`src/rtl/uart_pkg.sv`:
```
// Shared types and sizing helpers for the UART transmit scheduler.
// The PARITY state only exists when UART_TX_PARITY_EN is defined.
package uart_pkg;

  localparam int OVERSAMPLE_DEF = 16;
  localparam int DATA_BITS_DEF  = 8;

  function automatic int cnt_w(input int n);
    return (n > 1) ? $clog2(n) : 1;
  endfunction

  localparam int TICK_W_DEF = cnt_w(OVERSAMPLE_DEF);
  localparam int BIT_W_DEF  = cnt_w(DATA_BITS_DEF);

  typedef enum logic [2:0] {
    IDLE,
    START,
    DATA,
`ifdef UART_TX_PARITY_EN
    PARITY,
`endif
    STOP
  } state_t;

endpackage

```
`src/rtl/uart_tx_sched_rr_arb2.sv`:
```
// Two-way round-robin arbiter, purely combinational: on contention the
// requester that was not granted last wins.
module rr_arb2 (
  input  logic [1:0] valid_i,
  input  logic       last_i,
  output logic [1:0] gnt_o,
  output logic       idx_o
);

  always_comb begin
    idx_o = 1'b0;
    gnt_o = 2'b00;
    if (valid_i == 2'b11) begin
      idx_o = ~last_i;
    end else begin
      idx_o = valid_i[1];
    end
    if (valid_i != 2'b00) begin
      gnt_o = idx_o ? 2'b10 : 2'b01;
    end
  end

endmodule

```
`src/rtl/uart_tx_sched.sv`:
```
// UART TX scheduler: round-robin byte intake from two requesters, framed onto txd
// at one bit per OVERSAMPLE ticks; ready only in IDLE. Parity via UART_TX_PARITY_EN.
module uart_tx_sched
  import uart_pkg::*;
#(
  parameter int DATA_BITS  = DATA_BITS_DEF,
  parameter int OVERSAMPLE = OVERSAMPLE_DEF,
  parameter int STOP_BITS  = 1
) (
  input  logic                 clk,
  input  logic                 rst_n,
  input  logic                 tick,
  input  logic                 req0_valid,
  input  logic [DATA_BITS-1:0] req0_data,
  output logic                 req0_ready,
  input  logic                 req1_valid,
  input  logic [DATA_BITS-1:0] req1_data,
  output logic                 req1_ready,
  output logic                 txd,
  output logic                 busy,
  output logic                 grant_id
);

  localparam int TW = cnt_w(OVERSAMPLE);
  localparam int BW = cnt_w(DATA_BITS);
  localparam logic [TW-1:0] TICK_LAST = TW'(OVERSAMPLE - 1);
  localparam logic [BW-1:0] DATA_LAST = BW'(DATA_BITS - 1);
  localparam logic [BW-1:0] STOP_LAST = BW'(STOP_BITS - 1);

  state_t               state_q;
  logic [TW-1:0]        tick_cnt_q;
  logic [BW-1:0]        bit_cnt_q;
  logic [DATA_BITS-1:0] shift_q;
  logic                 txd_q;
  logic                 busy_q;
  logic                 grant_q;
  logic                 last_q;
  logic                 en_q;
`ifdef UART_TX_PARITY_EN
  logic                 par_q;
`endif

  logic [1:0]           gnt;
  logic                 gnt_idx;
  logic                 rdy_en;
  logic                 accept;
  logic [DATA_BITS-1:0] acc_dat;
  logic [DATA_BITS-1:0] shift_nx;

  rr_arb2 u_arb (
    .valid_i ({req1_valid, req0_valid}),
    .last_i  (last_q),
    .gnt_o   (gnt),
    .idx_o   (gnt_idx)
  );

  // en_q keeps ready low while reset is asserted and for its release cycle.
  assign rdy_en     = en_q && (state_q == IDLE);
  assign req0_ready = rdy_en & gnt[0];
  assign req1_ready = rdy_en & gnt[1];
  assign accept     = req0_ready | req1_ready;
  assign acc_dat    = gnt_idx ? req1_data : req0_data;
  assign shift_nx   = shift_q >> 1;

  assign txd      = txd_q;
  assign busy     = busy_q;
  assign grant_id = grant_q;

  always_ff @(posedge clk or negedge rst_n) begin
    if (!rst_n) begin
      state_q    <= IDLE;
      tick_cnt_q <= '0;
      bit_cnt_q  <= '0;
      shift_q    <= '0;
      txd_q      <= 1'b1;
      busy_q     <= 1'b0;
      grant_q    <= 1'b0;
      last_q     <= 1'b1;
      en_q       <= 1'b0;
`ifdef UART_TX_PARITY_EN
      par_q      <= 1'b0;
`endif
    end else begin
      en_q <= 1'b1;
      if (state_q == IDLE) begin
        if (accept) begin
          shift_q    <= acc_dat;
          grant_q    <= gnt_idx;
          last_q     <= gnt_idx;
          tick_cnt_q <= '0;
          bit_cnt_q  <= '0;
          txd_q      <= 1'b0;
          busy_q     <= 1'b1;
          state_q    <= START;
`ifdef UART_TX_PARITY_EN
          par_q      <= ^acc_dat;
`endif
        end
      end else if (tick) begin
        if (tick_cnt_q != TICK_LAST) begin
          tick_cnt_q <= tick_cnt_q + 1'b1;
        end else begin
          // Bit boundary: txd takes the value of the next bit.
          tick_cnt_q <= '0;
          case (state_q)
            START: begin
              state_q <= DATA;
              txd_q   <= shift_q[0];
            end
            DATA: begin
              shift_q <= shift_nx;
              if (bit_cnt_q == DATA_LAST) begin
                bit_cnt_q <= '0;
`ifdef UART_TX_PARITY_EN
                state_q   <= PARITY;
                txd_q     <= par_q;
`else
                state_q   <= STOP;
                txd_q     <= 1'b1;
`endif
              end else begin
                bit_cnt_q <= bit_cnt_q + 1'b1;
                txd_q     <= shift_nx[0];
              end
            end
`ifdef UART_TX_PARITY_EN
            PARITY: begin
              state_q <= STOP;
              txd_q   <= 1'b1;
            end
`endif
            STOP: begin
              if (bit_cnt_q == STOP_LAST) begin
                state_q <= IDLE;
                busy_q  <= 1'b0;
              end else begin
                bit_cnt_q <= bit_cnt_q + 1'b1;
              end
            end
            default: begin
              state_q <= IDLE;
              txd_q   <= 1'b1;
              busy_q  <= 1'b0;
            end
          endcase
        end
      end
    end
  end

endmodule

```
`config.mk`:
```
export PLATFORM = asap7
export DESIGN_NAME = uart_tx_sched
export DESIGN_NICKNAME = d
export VERILOG_FILES = /design/src/rtl/uart_pkg.sv /design/src/rtl/uart_tx_sched_rr_arb2.sv /design/src/rtl/uart_tx_sched.sv
export SDC_FILE = /design/constraint.sdc
export NUM_CORES = 1
export LEC_CHECK = 0
export BUFFER_PORTS_ARGS = -buffer_cell BUFx4_ASAP7_75t_R
export CORE_MARGIN = 3
export CORE_UTILIZATION = 56
export CORNER = TC
export DETAILED_ROUTE_END_ITERATION = 10
export GPL_TIMING_DRIVEN = 1
export PLACE_DENSITY = 0.81
export SLEW_MARGIN = 40
export SYNTH_ARGS = -nofsm -noshare
export SYNTH_HDL_FRONTEND = slang
export SYNTH_HIERARCHICAL = 1
export SYNTH_MINIMUM_KEEP_SIZE = 0
export SYNTH_SLANG_ARGS = --single-unit
```
`constraint.sdc`:
```
# times in ps, capacitances in fF
create_clock -name clk -period 370 [get_ports clk]
set_clock_uncertainty 10 [all_clocks]
set_input_delay 37 -clock clk [delete_from_list [all_inputs] [get_ports clk]]
set_output_delay 37 -clock clk [all_outputs]
set_load 1 [all_outputs]
```
-- Word-level counts from Yosys, hierarchy flattened
Index checks and enable logic that the tools add are counted.
- add/subtract/negate cells: 2
- equality and inequality tests: 13
- multiplexer cells: 39
- bitwise logic cells: 4
- reduce and logical (&&, ||, !) cells: 15
- operators with widths (cell ; number):
    $mux W8 ; 6
    $mux W3 ; 12
    $mux W4 ; 4
    $reduce_and A5 Y1 ; 3
    $mux W1 ; 11
    $ne A3 B3 Y1 const B ; 3
    $pmux W3 S3 ; 1
    $reduce_and A4 Y1 ; 2
    $eq A3 B2 Y1 const B ; 2
    $logic_not A3 Y1 ; 2
    $ne A2 B2 Y1 const B ; 3
    $pmux W3 S2 ; 1
    $reduce_bool A2 Y1 ; 3
    $add A4 B1 Y4 const B ; 1
    $mux W2 ; 2
    $ne A4 B4 Y1 const B ; 1
    $reduce_and A2 Y1 ; 2
    $add A3 B1 Y3 const B ; 1
    $eq A3 B1 Y1 const B ; 1
    $eq A3 B3 Y1 const B ; 1
    $pmux W1 S3 ; 1
    $reduce_bool A3 Y1 ; 1
    $and A1 B1 Y1 ; 2
    $eq A2 B2 Y1 const B ; 1
    6 further kinds ; 6
- bits in registers: 23
- input port bits: 21
- logic and storage cells: 82

-- Logic depth before layout (Yosys ltp)
Gate-level depths: netlist (run 1).
- depth after elaboration: 8
- gate-level depth with buffers: 8
- gate-level depth less buffers: 6

-- Modules after synthesis
Netlist (run 1), hierarchy kept.
- modules (own cells, without submodules) (module ; instances ; cells each ; area each (um2) ; sequential area each (um2)):
    uart_tx_sched ; 1 ; 143 ; 19.523 ; 8.340
    rr_arb2 ; 1 ; 4 ; 0.350 ; 0.000

-- Worst setup path before layout (run 1)
No wires, ideal clock.
- path type: reg2reg
- start point: reg tick_cnt_q[2]
- end point: reg shift_q[1]
- setup time: 27.7 ps
- arrival time: 229.5 ps
- data required time: 332.3 ps
- path slack: 102.9 ps
- stages on the path, launching flop included: 5
- clock period less this slack: 267.1 ps
- cell sequence: DFFASRHQNx1 > OR4x2 > OR4x2 > AO221x1 > OAI21x1
- longest elaborated chain between the ends: 3
- ends and longest elaborated chain (what ; line ; text):
    start: declaration ; uart_tx_sched.sv:31 ; logic [TW-1:0] tick_cnt_q;
    start signal: assignment ; uart_tx_sched.sv:101 ; tick_cnt_q <= tick_cnt_q + 1'b1;
    $ne A4 B4 Y1 ; uart_tx_sched.sv:100 ; if (tick_cnt_q != TICK_LAST) begin
    $ne A2 B2 Y1 (no line) ; n/a ;
    $reduce_and A4 Y1 (no line) ; n/a ;
    end signal: assignment ; uart_tx_sched.sv:87 ; shift_q <= acc_dat;
    end signal: assignment ; uart_tx_sched.sv:111 ; shift_q <= shift_nx;
    end: declaration ; uart_tx_sched.sv:33 ; logic [DATA_BITS-1:0] shift_q;
No other way between the ends.
A chain may end at the register's enable or synchronous reset.

-- Worst setup path after layout (run 1)
- start point: reg state_q[1]
- end point: out req0_ready
- longest elaborated chain between the ends: 3
- ends and longest elaborated chain (what ; line ; text):
    start: declaration ; uart_tx_sched.sv:30 ; state_t state_q;
    start signal: assignment ; uart_tx_sched.sv:71 ; state_q <= IDLE;
    start signal: assignment ; uart_tx_sched.sv:94 ; state_q <= START;
    start signal: assignment ; uart_tx_sched.sv:107 ; state_q <= DATA;
    $logic_not A3 Y1 ; uart_tx_sched.sv:58 ; assign rdy_en = en_q && (state_q == IDLE);
    $logic_and A1 B1 Y1 ; uart_tx_sched.sv:58 ;
    $and A1 B1 Y1 ; uart_tx_sched.sv:59 ; assign req0_ready = rdy_en & gnt[0];
    end: declaration ; uart_tx_sched.sv:15 ; output logic req0_ready,
No other way between the ends.

==> results of run 1 <==
state kept, by name, summed over array words and instances, names as in the netlist:
signal,flops
bit_cnt_q,3
shift_q,8
busy,1
grant_id,1
txd,1
en_q,1
state_q,2
last_q,1
tick_cnt_q,4
synthesized netlist by cell type:
| cell type | n | share of area (%) |
|---|---|---|
| AO32x1 | 1 | 0.59 |
| BUFx2 | 8 | 2.9 |
| NOR2x1 | 3 | 1.3 |
| OA21x2 | 3 | 1.5 |
| AOI21x1 | 4 | 2.3 |
| AO221x1 | 9 | 6.6 |
| OAI22x1 | 1 | 0.73 |
| AND3x1 | 9 | 4.0 |
| TIEHIx1 | 1 | 0.22 |
| AO22x1 | 2 | 1.3 |
| NAND2x1 | 10 | 4.4 |
| INVx2 | 1 | 0.29 |
| OA211x2 | 9 | 5.3 |
| OR4x2 | 2 | 1.2 |
| AND2x2 | 4 | 1.8 |
| OR4x1 | 2 | 1.0 |
| DFFASRHQNx1 | 22 | 42 |
| OR2x2 | 2 | 0.88 |
| XNOR2x2 | 1 | 0.81 |
| BUFx3 | 1 | 0.44 |
| MAJx2 | 1 | 0.66 |
| OA33x2 | 1 | 0.73 |
| AO21x1 | 9 | 4.0 |
| INVx1 | 23 | 5.1 |
| OAI21x1 | 7 | 4.1 |
| AOI22x1 | 1 | 0.73 |
| NAND2x2 | 2 | 1.5 |
| OR3x1 | 6 | 2.6 |
| AND4x1 | 2 | 1.0 |
layer usage:
| metal | wire length (um) | vias to the layer above | track usage, % |
|---|---|---|---|
| M6 | 0 | 0 | 0 |
| M1 | - | 587 | - |
| M2 | 120 | 824 | 6.488 |
| M7 | 0 | - | 0 |
| M3 | 214 | 115 | 7.301 |
| M4 | 62 | 22 | 2.313 |
| M5 | 32 | 0 | 1.566 |
logic make-up after synthesis:
logic type,after synthesis,share of synthesized area (%)
flip-flops,22,41.97
buffers and inverters,33,8.731
AND/OR/NAND/NOR,42,19.66
other,1,0.2201
adder cells (fa/ha/maj),1,0.6603
XOR/XNOR,1,0.8070
AO/OA/AOI/OAI,47,27.95
through the flow:
stage / total power [mW] / setup slack [ps] / cell area, sq um / hold WS [ps]
global route: 0.2986 / 56.17 / 24.54 / 13.70
detailed placement: 0.2611 / 81.92 / 24.03 / 38.87
finish: 0.2882 / 66.26 / 24.54 / 14.38
floorplan: 0.2380 / 102.9 / 20.83 / 0.3324
global placement: 0.2575 / 88.30 / 24.03 / 38.61
CTS: 0.2879 / 67.59 / 24.54 / 15.17
final cells by class:
class / instances / area (sq um) / area share [%]
Clock buffer: 3 / 0.2187 / 0.8913
Inverter: 24 / 1.064 / 4.337
Multi-Input combinational cell: 91 / 9.754 / 39.75
Sequential cell: 22 / 8.340 / 33.99
Tap cell: 42 / 1.225 / 4.991
Tie cell: 23 / 1.006 / 4.100
Timing Repair Buffer: 30 / 2.931 / 11.94
critical path: stages (launching register included):
cell and delay (ps):
DFFASRHQNx1 102, AND2x2 50, AND3x1 29, BUFx4 25
worst max-delay path by stage:
| stage | from | end |
|---|---|---|
| after floorplan | tick_cnt_q[2]$_DFFE_PN0P_ | shift_q[1]$_DFFE_PN0P_ |
| after global placement | state_q[1]$_DFFE_PN0P_ | bit_cnt_q[1]$_DFFE_PN0P_ |
| after detailed placement | state_q[1]$_DFFE_PN0P_ | bit_cnt_q[1]$_DFFE_PN0P_ |
| after CTS | state_q[1]$_DFFE_PN0P_ | req0_ready |
| after global routing | state_q[1]$_DFFE_PN0P_ | req0_ready |
| final | state_q[1]$_DFFE_PN0P_ | req0_ready |
where the power goes:
part / switching [mW] / internal [mW]
Sequential: 0.0275 / 0.103
Combinational: 0.0653 / 0.0639
Clock: 0.0200 / 0.00851
==> impl_results.md, run 1 <==
* Final std cells w/o fill at 235
* Final design utilization at 73.53%
* Max-cap violations at 0
* Post-CTS setup buffers at 0
* Arrival @ worst endpoint at 257 ps
* CP max FO at 13
* Starting Density at 59.55%
* Vias at 1548
* Ant. Diodes at 0
* Power Density at 11740 nW/um^2
* Run status: completed
* LEAKAGE at 17.47 nW
* # H-tree levels at 1
* Hold_buf cts at 4
* DP HPWL at 340.6 um
* Average size of a mapped cell at 0.1352 sq um
* Highest clock rate at 3292 MHz
* Core ar. at 33.37 sq um
* Tightest Hold Check Type: in -> async
* Post-Syn Area at 19.87 sq um
* Placed cells at 228
* I/O Buffers at 25
* Relative slew slack at 70.11%
* Worst R2R End: bit_cnt_q[1]$_DFFE_PN0P_
* Seq/Total Area, Yosys at 41.97%
* Fin. max-slew vios at 0
* Yosys warning count at 33
* Kind of critical path: reg -> out
* RR Startpoint: state_q[1]$_DFFE_PN0P_
* Critical Path Start Type: flip-flop
* DR pass1 iterations at 2
* GRT overflow at 0
* RSZ-0062 raised after global routing: no
* Post-DRT Antenna Nets at 0
* Cts repair resizes at 0
* Setup-failing EPs final at 0
* Placer congestion estimate at 0.4787
* Die footprint at 143.0 sq um
* Layout cell share with drive strength beyond 1 at 30.57%
* Total wire length at 430 um
* Die width at 11.96 um
* Largest net degree at the start of global routing at 21
* Total track usage at 3.603%
* Clock buffer count from CTS at 3
* I/O pin count at 26
* Drc violations at 0
* Via density at 6.587
* Die height at 11.96 um
* Final hold vios at 0
* TNS Setup at 0 ps
* Min cycle time layout at 303.7 ps
* CP required at 323 ps
* Fillers at 165
* # nets final at 216
* Crit path capture type: output pin
* Period utilisation layout at 82.09%
* CTS clk-pin slew, worst paths at 36 ps
* Post-Syn Instances at 147
* Commonest non-fill, non-tap cells in the layout: 25 x BUFx4, 23 x INVx1, 23 x TIEHIx1
* Reg-to-reg slack, setup at 72 ps
* Vias in the first global route at 1441
* # rows at 21
* Commonest non-fill, non-tap cell in the layout: BUFx4
* CTS Buffer Depth at 2
* IR drop worst, VDD at 0.007333 V
* Routed length per instance at 1.830 um
* Worst-margin pin slew at 95.65 ps
* First-pass GRT wire length at 666 um
* #FFs+latches synth at 22
* CTS tree: done
* Area growth, synth to finish at 23.47%
* Synth unique cells at 29
* Reg2Reg Depth at 4
* Skew-Pair Late Insertion Delay at 47 ps
* CTS Root Cell: BUFx2
* Detailed Route Iter0 Violations at 73
* Total clock sinks at 22
(Power assumes the default switching activity.)
==> inputs of run 2 (changes only) <==
--- a/config.mk
+++ b/config.mk
@@ -5,13 +5,14 @@
 export SDC_FILE = /design/constraint.sdc
 export NUM_CORES = 1
 export LEC_CHECK = 0
+export ABC_AREA = 1
 export BUFFER_PORTS_ARGS = -buffer_cell BUFx4_ASAP7_75t_R
 export CORE_MARGIN = 3
-export CORE_UTILIZATION = 56
+export CORE_UTILIZATION = 58
 export CORNER = TC
 export DETAILED_ROUTE_END_ITERATION = 10
 export GPL_TIMING_DRIVEN = 1
-export PLACE_DENSITY = 0.81
+export PLACE_DENSITY = 0.82
 export SLEW_MARGIN = 40
 export SYNTH_ARGS = -nofsm -noshare
 export SYNTH_HDL_FRONTEND = slang
==> constraint.sdc (replaced) <==
# times in ps, capacitances in fF
create_clock -name clk -period 285 [get_ports clk]
set_clock_uncertainty 10 [all_clocks]
set_input_delay 28.5 -clock clk [delete_from_list [all_inputs] [get_ports clk]]
set_output_delay 28.5 -clock clk [all_outputs]
set_load 1 [all_outputs]
==> impl_results.md, run 2 <==
* DR pass1 iterations at 2 (unchanged)
* Largest regs: shift_q (8), tick_cnt_q (4), bit_cnt_q (3) (unchanged)
* I/O pin count at 26 (unchanged)
* Relative slew slack at 67.30% (was 70.11%)
* Commonest non-fill, non-tap cell in the layout: NAND2x1 (was BUFx4)
* Die height at 12.38 um (was 11.96 um)
* Fin. max-slew vios at 0 (unchanged)
* Yosys warning count at 33 (unchanged)
* Setup-failing EPs final at 0 (unchanged)
* CP delay by family, top: flip-flops (unchanged)
* Kind of critical path: reg -> reg (was reg -> out)
* Yosys top cell by area: DFFASRHQNx1 (unchanged)
* Total track usage at 3.903% (was 3.603%)
* Commonest non-fill, non-tap cells in the layout: 26 x NAND2x1, 25 x BUFx4, 23 x TIEHIx1 (was 25 x BUFx4, 23 x INVx1, 23 x TIEHIx1)
* Layout cell share with drive strength beyond 1 at 27.51% (was 30.57%)
* Seq/Total Area, Yosys at 35.31% (was 41.97%)
* Slowest stage delay, CP at 76 ps (was 102 ps)
* Worst-margin pin slew at 104.6 ps (was 95.65 ps)
* Worst hold path endpoint: tick_cnt_q[1]$_DFFE_PN0P_
* Post-CTS setup buffers at 0 (unchanged)
* # rows at 22 (was 21)
* Die width at 12.38 um (was 11.96 um)
* CTS clk-pin slew, worst paths at 40 ps (was 36 ps)
* Placer congestion estimate at 0.5134 (was 0.4787)
* Top cells by area in the synthesized netlist: DFFASRHQNx1 35%, NAND2x1 9.6%, NAND3x1 8.8%, AOI21x1 8.4%, AO21x1 5.9% (was DFFASRHQNx1 42%, AO221x1 6.6%, OA211x2 5.3%, INVx1 5.1%, NAND2x1 4.4%)
* Average size of a mapped cell at 0.1365 sq um (was 0.1352 sq um)
* LEAKAGE at 18.77 nW (was 17.47 nW)
* Reg-to-reg slack, setup at 10 ps (was 72 ps)
* Crit-path cells: BUFx3 -> INVx1 -> NOR2x2 -> AO21x1 -> NAND2x1 (was AND2x2 -> AND3x1 -> BUFx4)
* Hold path cells at 3
* Core ar. at 37.53 sq um (was 33.37 sq um)
* Prevailing post-synth register cell: DFFASRHQNx1 (unchanged)
* CP bufs+invs at 2 (was 1)
* #FFs+latches synth at 22 (unchanged)
* Highest clock rate at 3634 MHz
* First-pass GRT wire length at 779 um (was 666 um)
* Vias at 1703 (was 1548)
* Async S/R FF share, synth at 100.0% (unchanged)
* Post-Syn Instances at 173 (was 147)
* TNS Setup at 0 ps (unchanged)
* Final hold vios at 0 (unchanged)
* CP required at 308 ps (was 323 ps)
* Reg2Reg Depth at 5 (was 4)
* Via density at 6.238 (was 6.587)
* Crit-path slowest cell: DFFASRHQNx1 (unchanged)
* Synth unique cells at 22 (was 29)
* CTS Buffer Depth at 2 (unchanged)
* # H-tree levels at 1 (unchanged)
* Post-synth top cells: 26 x NAND2x1, 22 x DFFASRHQNx1, 18 x INVx1, 17 x AOI21x1, 16 x AO21x1 (was 23 x INVx1, 22 x DFFASRHQNx1, 10 x NAND2x1)
* Total clock sinks at 22 (unchanged)
* Final Cell Area at 28.97 sq um (was 24.54 sq um)
* Hold WS at 4.261 ps (was 14.38 ps)
* Starting Density at 62.94% (was 59.55%)
* Post-Syn Area at 23.62 sq um (was 19.87 sq um)
* Total wire length at 477 um (was 430 um)
* Detailed Route Iter0 Violations at 30 (was 73)
* Ant. Diodes at 0 (unchanged)
* Crit path capture type: flip-flop (was output pin)
* Die footprint at 153.3 sq um (was 143.0 sq um)
* Most flops, register: shift_q (unchanged)
* HP Start: tick
* RR Startpoint: state_q[0]$_DFFE_PN0P_ (was state_q[1]$_DFFE_PN0P_)
* Period utilisation layout at 96.55%
* CP max FO at 16 (was 13)
* Fillers at 196 (was 165)
* Post-DRT Antenna Nets at 0 (unchanged)
* Min cycle time layout at 275.2 ps
* Worst R2R End: shift_q[4]$_DFFE_PN0P_ (was bit_cnt_q[1]$_DFFE_PN0P_)
* DP HPWL at 402.5 um (was 340.6 um)
* Critical Path Start Type: flip-flop (unchanged)
* RSZ-0062 raised after global routing: no (unchanged)
* CTS Root Cell: BUFx2 (unchanged)
* GRT overflow at 0 (unchanged)
* Run status: completed (unchanged)
* Max reg flops at 8 (unchanged)
* Max-cap violations at 0 (unchanged)
* # nets final at 251 (was 216)
* Skew-Pair Late Insertion Delay at 50 ps (was 47 ps)
* IR drop worst, VDD at 0.007822 V (was 0.007333 V)
* Routed length per instance at 1.747 um (was 1.830 um)
* Clock buffer count from CTS at 3 (unchanged)
* I/O Buffers at 25 (unchanged)
* Placed cell areas at 28.49 sq um (was 24.03 sq um)
* Drc violations at 0 (unchanged)
* Largest net degree at the start of global routing at 23 (was 21)
* Count leader, synth: NAND2x1 (was INVx1)
* Area growth, synth to finish at 22.65% (was 23.47%)
* Top-area cell type share of the netlist area at 35.31% (was 41.97%)
* Power Density at 21710 nW/um^2 (was 11740 nW/um^2)
* Tightest Hold Check Type: in -> reg (was in -> async)
* Arrival @ worst endpoint at 298 ps (was 257 ps)
* Vias in the first global route at 1648 (was 1441)
* CTS tree: done (unchanged)
-- run 2: stage by stage --
| step | total power, mW | utilization [%] | setup WS [ps] | instances |
|---|---|---|---|---|
| global placement | 0.5797 | 75.91 | 19.53 | 267 |
| CTS | 0.6306 | 77.08 | 2.948 | 273 |
| floorplan | 0.5337 | - | 13.06 | 195 |
| global route | 0.6565 | 77.20 | 2.408 | 273 |
| finish | 0.6290 | 77.20 | 9.826 | 273 |
| detailed placement | 0.5899 | 75.91 | 17.25 | 267 |
-- run 2: kinds of logic after synthesis --
group	share of synthesized area [%]
AO/OA/AOI/OAI	25.31
XOR/XNOR	1.358
buffers and inverters	8.951
flip-flops	35.31
other	0.1852
AND/OR/NAND/NOR	28.89
-- run 2: worst max-delay path by stage --
stage                                       from                     end  slack [ps]  cells past startpoint
after floorplan               last_q$_DFFE_PN1P_  shift_q[7]$_DFFE_PN0P_          13                      8
after global routing          last_q$_DFFE_PN1P_              req1_ready           2                      5
after CTS                     last_q$_DFFE_PN1P_              req1_ready           3                      5
after global placement    state_q[1]$_DFFE_PN0P_  shift_q[4]$_DFFE_PN0P_          20                      7
final                     state_q[0]$_DFFE_PN0P_  shift_q[4]$_DFFE_PN0P_          10                      5
after detailed placement  state_q[0]$_DFFE_PN0P_  shift_q[4]$_DFFE_PN0P_          17                      5
-- run 2: repair_timing --
action                                  CTS  global route
resized for setup                         0             2
endpoints found under the hold margin    22             0
hold buffers                              2             0
endpoints found under the setup margin    0             1
-- run 2: layer usage --
metal	routed length (um)	up-vias	track usage (%)
M7	0	-	0
M4	62	17	1.831
M6	0	0	0
M3	228	106	7.458
M1	-	654	-
M2	154	926	7.916
M5	31	0	1.888
-- run 2: layout make-up --
| type | instances | area (sq um) | area share [%] |
|---|---|---|---|
| Multi-Input combinational cell | 118 | 13.12 | 45.29 |
| Clock inverter | 1 | 0.07290 | 0.2516 |
| Inverter | 23 | 1.094 | 3.775 |
| Timing Repair Buffer | 39 | 3.835 | 13.24 |
| Tie cell | 23 | 1.006 | 3.473 |
| Clock buffer | 3 | 0.2187 | 0.7549 |
| Sequential cell | 22 | 8.340 | 28.79 |
| Tap cell | 44 | 1.283 | 4.429 |
-- run 2: worst min-delay path: cells and delay by family --
family | cells | cell delay, ps
compound gates | 1 | 12
buf+inv | 1 | 24
simple gates | 1 | 20
-- run 2: where the power goes --
part           total (mW)  switching [mW]  internal [mW]
Combinational       0.406           0.244          0.163
Clock              0.0423          0.0298         0.0124
Sequential          0.180          0.0375          0.143
Total               0.629           0.311          0.318
==> inputs of run 3 (changes only) <==
--- a/config.mk
+++ b/config.mk
@@ -13,6 +13,7 @@
 export DETAILED_ROUTE_END_ITERATION = 10
 export GPL_TIMING_DRIVEN = 1
 export PLACE_DENSITY = 0.82
+export RECOVER_POWER = 100
 export SLEW_MARGIN = 40
 export SYNTH_ARGS = -nofsm -noshare
 export SYNTH_HDL_FRONTEND = slang
==> impl_results.md, run 3 (synthesis gave the netlist of run 2 again) <==
* # rows at 22 (unchanged)
* Max reg flops at 8 (unchanged)
* Combinational power share at 64.6% (about the same)
* Die height at 12.38 um (unchanged)
* Power Density at 21710 nW/um^2 (about the same)
* Total wire length at 477 um (unchanged)
* CTS Root Cell: BUFx2 (unchanged)
* Period utilisation layout at 96.56% (was 96.55%)
* Placed cell areas at 28.49 sq um (unchanged)
* Run status: completed (unchanged)
* Fin. max-slew vios at 0 (unchanged)
* Post-DRT Antenna Nets at 0 (unchanged)
* CP max FO at 16 (unchanged)
* # H-tree levels at 1 (unchanged)
* RSZ-0062 raised after global routing: no (unchanged)
* CTS clk-pin slew, worst paths at 40 ps (about the same)
* Sw Share at 49.48% (was 49.45%)
* Kind of critical path: reg -> reg (unchanged)
* Largest net degree at the start of global routing at 23 (unchanged)
* Largest regs: shift_q (8), tick_cnt_q (4), bit_cnt_q (3) (unchanged)
* Core ar. at 37.53 sq um (unchanged)
* DP HPWL at 402.5 um (unchanged)
* CTS tree: done (unchanged)
* CTS Buffer Depth at 2 (unchanged)
* Reg power frac at 28.7% (about the same)
* Worst slack at placement at 17.25 ps (unchanged)
* Final design utilization at 77.16% (was 77.20%)
* Skew-Pair Late Insertion Delay at 50 ps (about the same)
* Commonest non-fill, non-tap cell in the layout: NAND2x1 (unchanged)
* Area growth, synth to finish at 22.59% (was 22.65%)
* Total track usage at 3.903% (unchanged)
* Routed length per instance at 1.747 um (unchanged)
* Highest clock rate at 3634 MHz (about the same)
* LEAKAGE at 18.71 nW (was 18.77 nW)
* Total clock sinks at 22 (unchanged)
* Die width at 12.38 um (unchanged)
* Final std cells w/o fill at 273 (unchanged)
* IR drop worst, VDD at 0.007819 V (was 0.007822 V)
* DR pass1 iterations at 2 (unchanged)
* First-pass GRT wire length at 779 um (unchanged)
* Via density at 6.260 (was 6.238)
* Final Power at 0.6286 mW (was 0.6290 mW)
* Drc violations at 0 (unchanged)
* Internal at 0.3175 mW (was 0.3179 mW)
* Clock buffer count from CTS at 3 (unchanged)
* Starting Density at 62.94% (unchanged)
* Post-CTS setup buffers at 0 (unchanged)
* Most flops, register: shift_q (unchanged)
* TNS Setup at 0 ps (unchanged)
* Arrival @ worst endpoint at 298 ps (about the same)
* NetSw at 0.3110 mW (was 0.3111 mW)
* Placer congestion estimate at 0.5134 (unchanged)
* Max-cap violations at 0 (unchanged)
* GRT overflow at 0 (unchanged)
* Vias at 1709 (was 1703)
* Commonest non-fill, non-tap cells in the layout: 26 x NAND2x1, 25 x BUFx4, 23 x TIEHIx1 (unchanged)
* Crit path capture type: flip-flop (unchanged)
* Reg area at 8.340 sq um (unchanged)
* I/O pin count at 26 (unchanged)
* Layout cell share with drive strength beyond 1 at 27.51% (unchanged)
* Setup-failing EPs final at 0 (unchanged)
* Tightest Hold Check Type: in -> reg (unchanged)
* Final Cell Area at 28.96 sq um (was 28.97 sq um)
* Hold WS at 4.345 ps (was 4.261 ps)
* Detailed Route Iter0 Violations at 30 (unchanged)
* Vias in the first global route at 1648 (unchanged)
* # nets final at 251 (unchanged)
* I/O Buffers at 25 (unchanged)
* Final hold vios at 0 (unchanged)
* Fillers at 197 (was 196)
* Ant. Diodes at 0 (unchanged)
* Critical Path Start Type: flip-flop (unchanged)
* Relative slew slack at 67.30% (unchanged)
* Worst-margin pin slew at 104.6 ps (unchanged)
* Final WS setup at 9.812 ps (was 9.826 ps)
* Min cycle time layout at 275.2 ps (about the same)
* Die footprint at 153.3 sq um (unchanged)
* Footprint of the multi-input gates at 13.12 sq um (unchanged)
* CP required at 308 ps (about the same)
* Part of the power in the clock network at 6.7% (about the same)
* Placed cells at 267 (unchanged)
-- run 3: cell count changes in the layout (fill, tap and decap cells not counted) --
cell | previous run | this run
BUFx2 | 5 | 6
BUFx3 | 10 | 9
-- run 3: power groups by stage --
| stage | logic [mW] | registers [mW] | clock network, mW |
|---|---|---|---|
| 5_1_grt | 0.427 | 0.184 | 0.0456 |
| 2_1_floorplan | 0.358 | 0.176 | 0 |
| 3_5_place_dp | 0.407 | 0.183 | 0 |
| 6_report | 0.406 | 0.180 | 0.0423 |
| 3_3_place_gp | 0.398 | 0.182 | 0 |
| 4_1_cts | 0.408 | 0.180 | 0.0429 |
-- run 3: critical path: stages (launching register included) --
cell and delay [ps]:
DFFASRHQNx1 76, BUFx3 36, INVx1 34, NOR2x2 48, AO21x1 37, NAND2x1 12
-- run 3: area by class of cell --
cell class                 count  area share, %
multi-input combinational    118          45.32
sequential                    22          28.80
timing repair buffer          39          13.19
tap                           44          4.431
inverter                      23          3.776
tie                           23          3.474
clock buffer                   3         0.7553
clock inverter                 1         0.2518
-- run 3: final timing paths --
check	slack, ps	cells after the start	start	end
max reg2reg	10	5	state_q[0]$_DFFE_PN0P_	shift_q[4]$_DFFE_PN0P_
min	4	3	tick	tick_cnt_q[1]$_DFFE_PN0P_
min reg2reg	44	1	busy$_DFFE_PN0P_	busy$_DFFE_PN0P_
max in group asynchronous	197	3	rst_n	txd$_DFFE_PN1P_
min in group asynchronous	11	3	rst_n	grant_id$_DFFE_PN0P_
max	10	5	state_q[0]$_DFFE_PN0P_	shift_q[4]$_DFFE_PN0P_
-- run 3: layer usage --
metal / share of wire (%) / wire, um / vias to the layer above / track usage [%]
M6: 0 / 0 / 0 / 0
M2: 32 / 154 / 925 / 7.916
M1: - / - / 654 / -
M4: 13 / 63 / 17 / 1.831
M5: 6.5 / 31 / 0 / 1.888
M3: 48 / 229 / 113 / 7.458
M7: 0 / 0 / - / 0
-- run 3: timing repair --
action,4_1_cts,5_1_grt
hold endpoints to repair,22,0
resized for setup,0,2
endpoints found under the setup margin,0,1
hold buffers,2,0
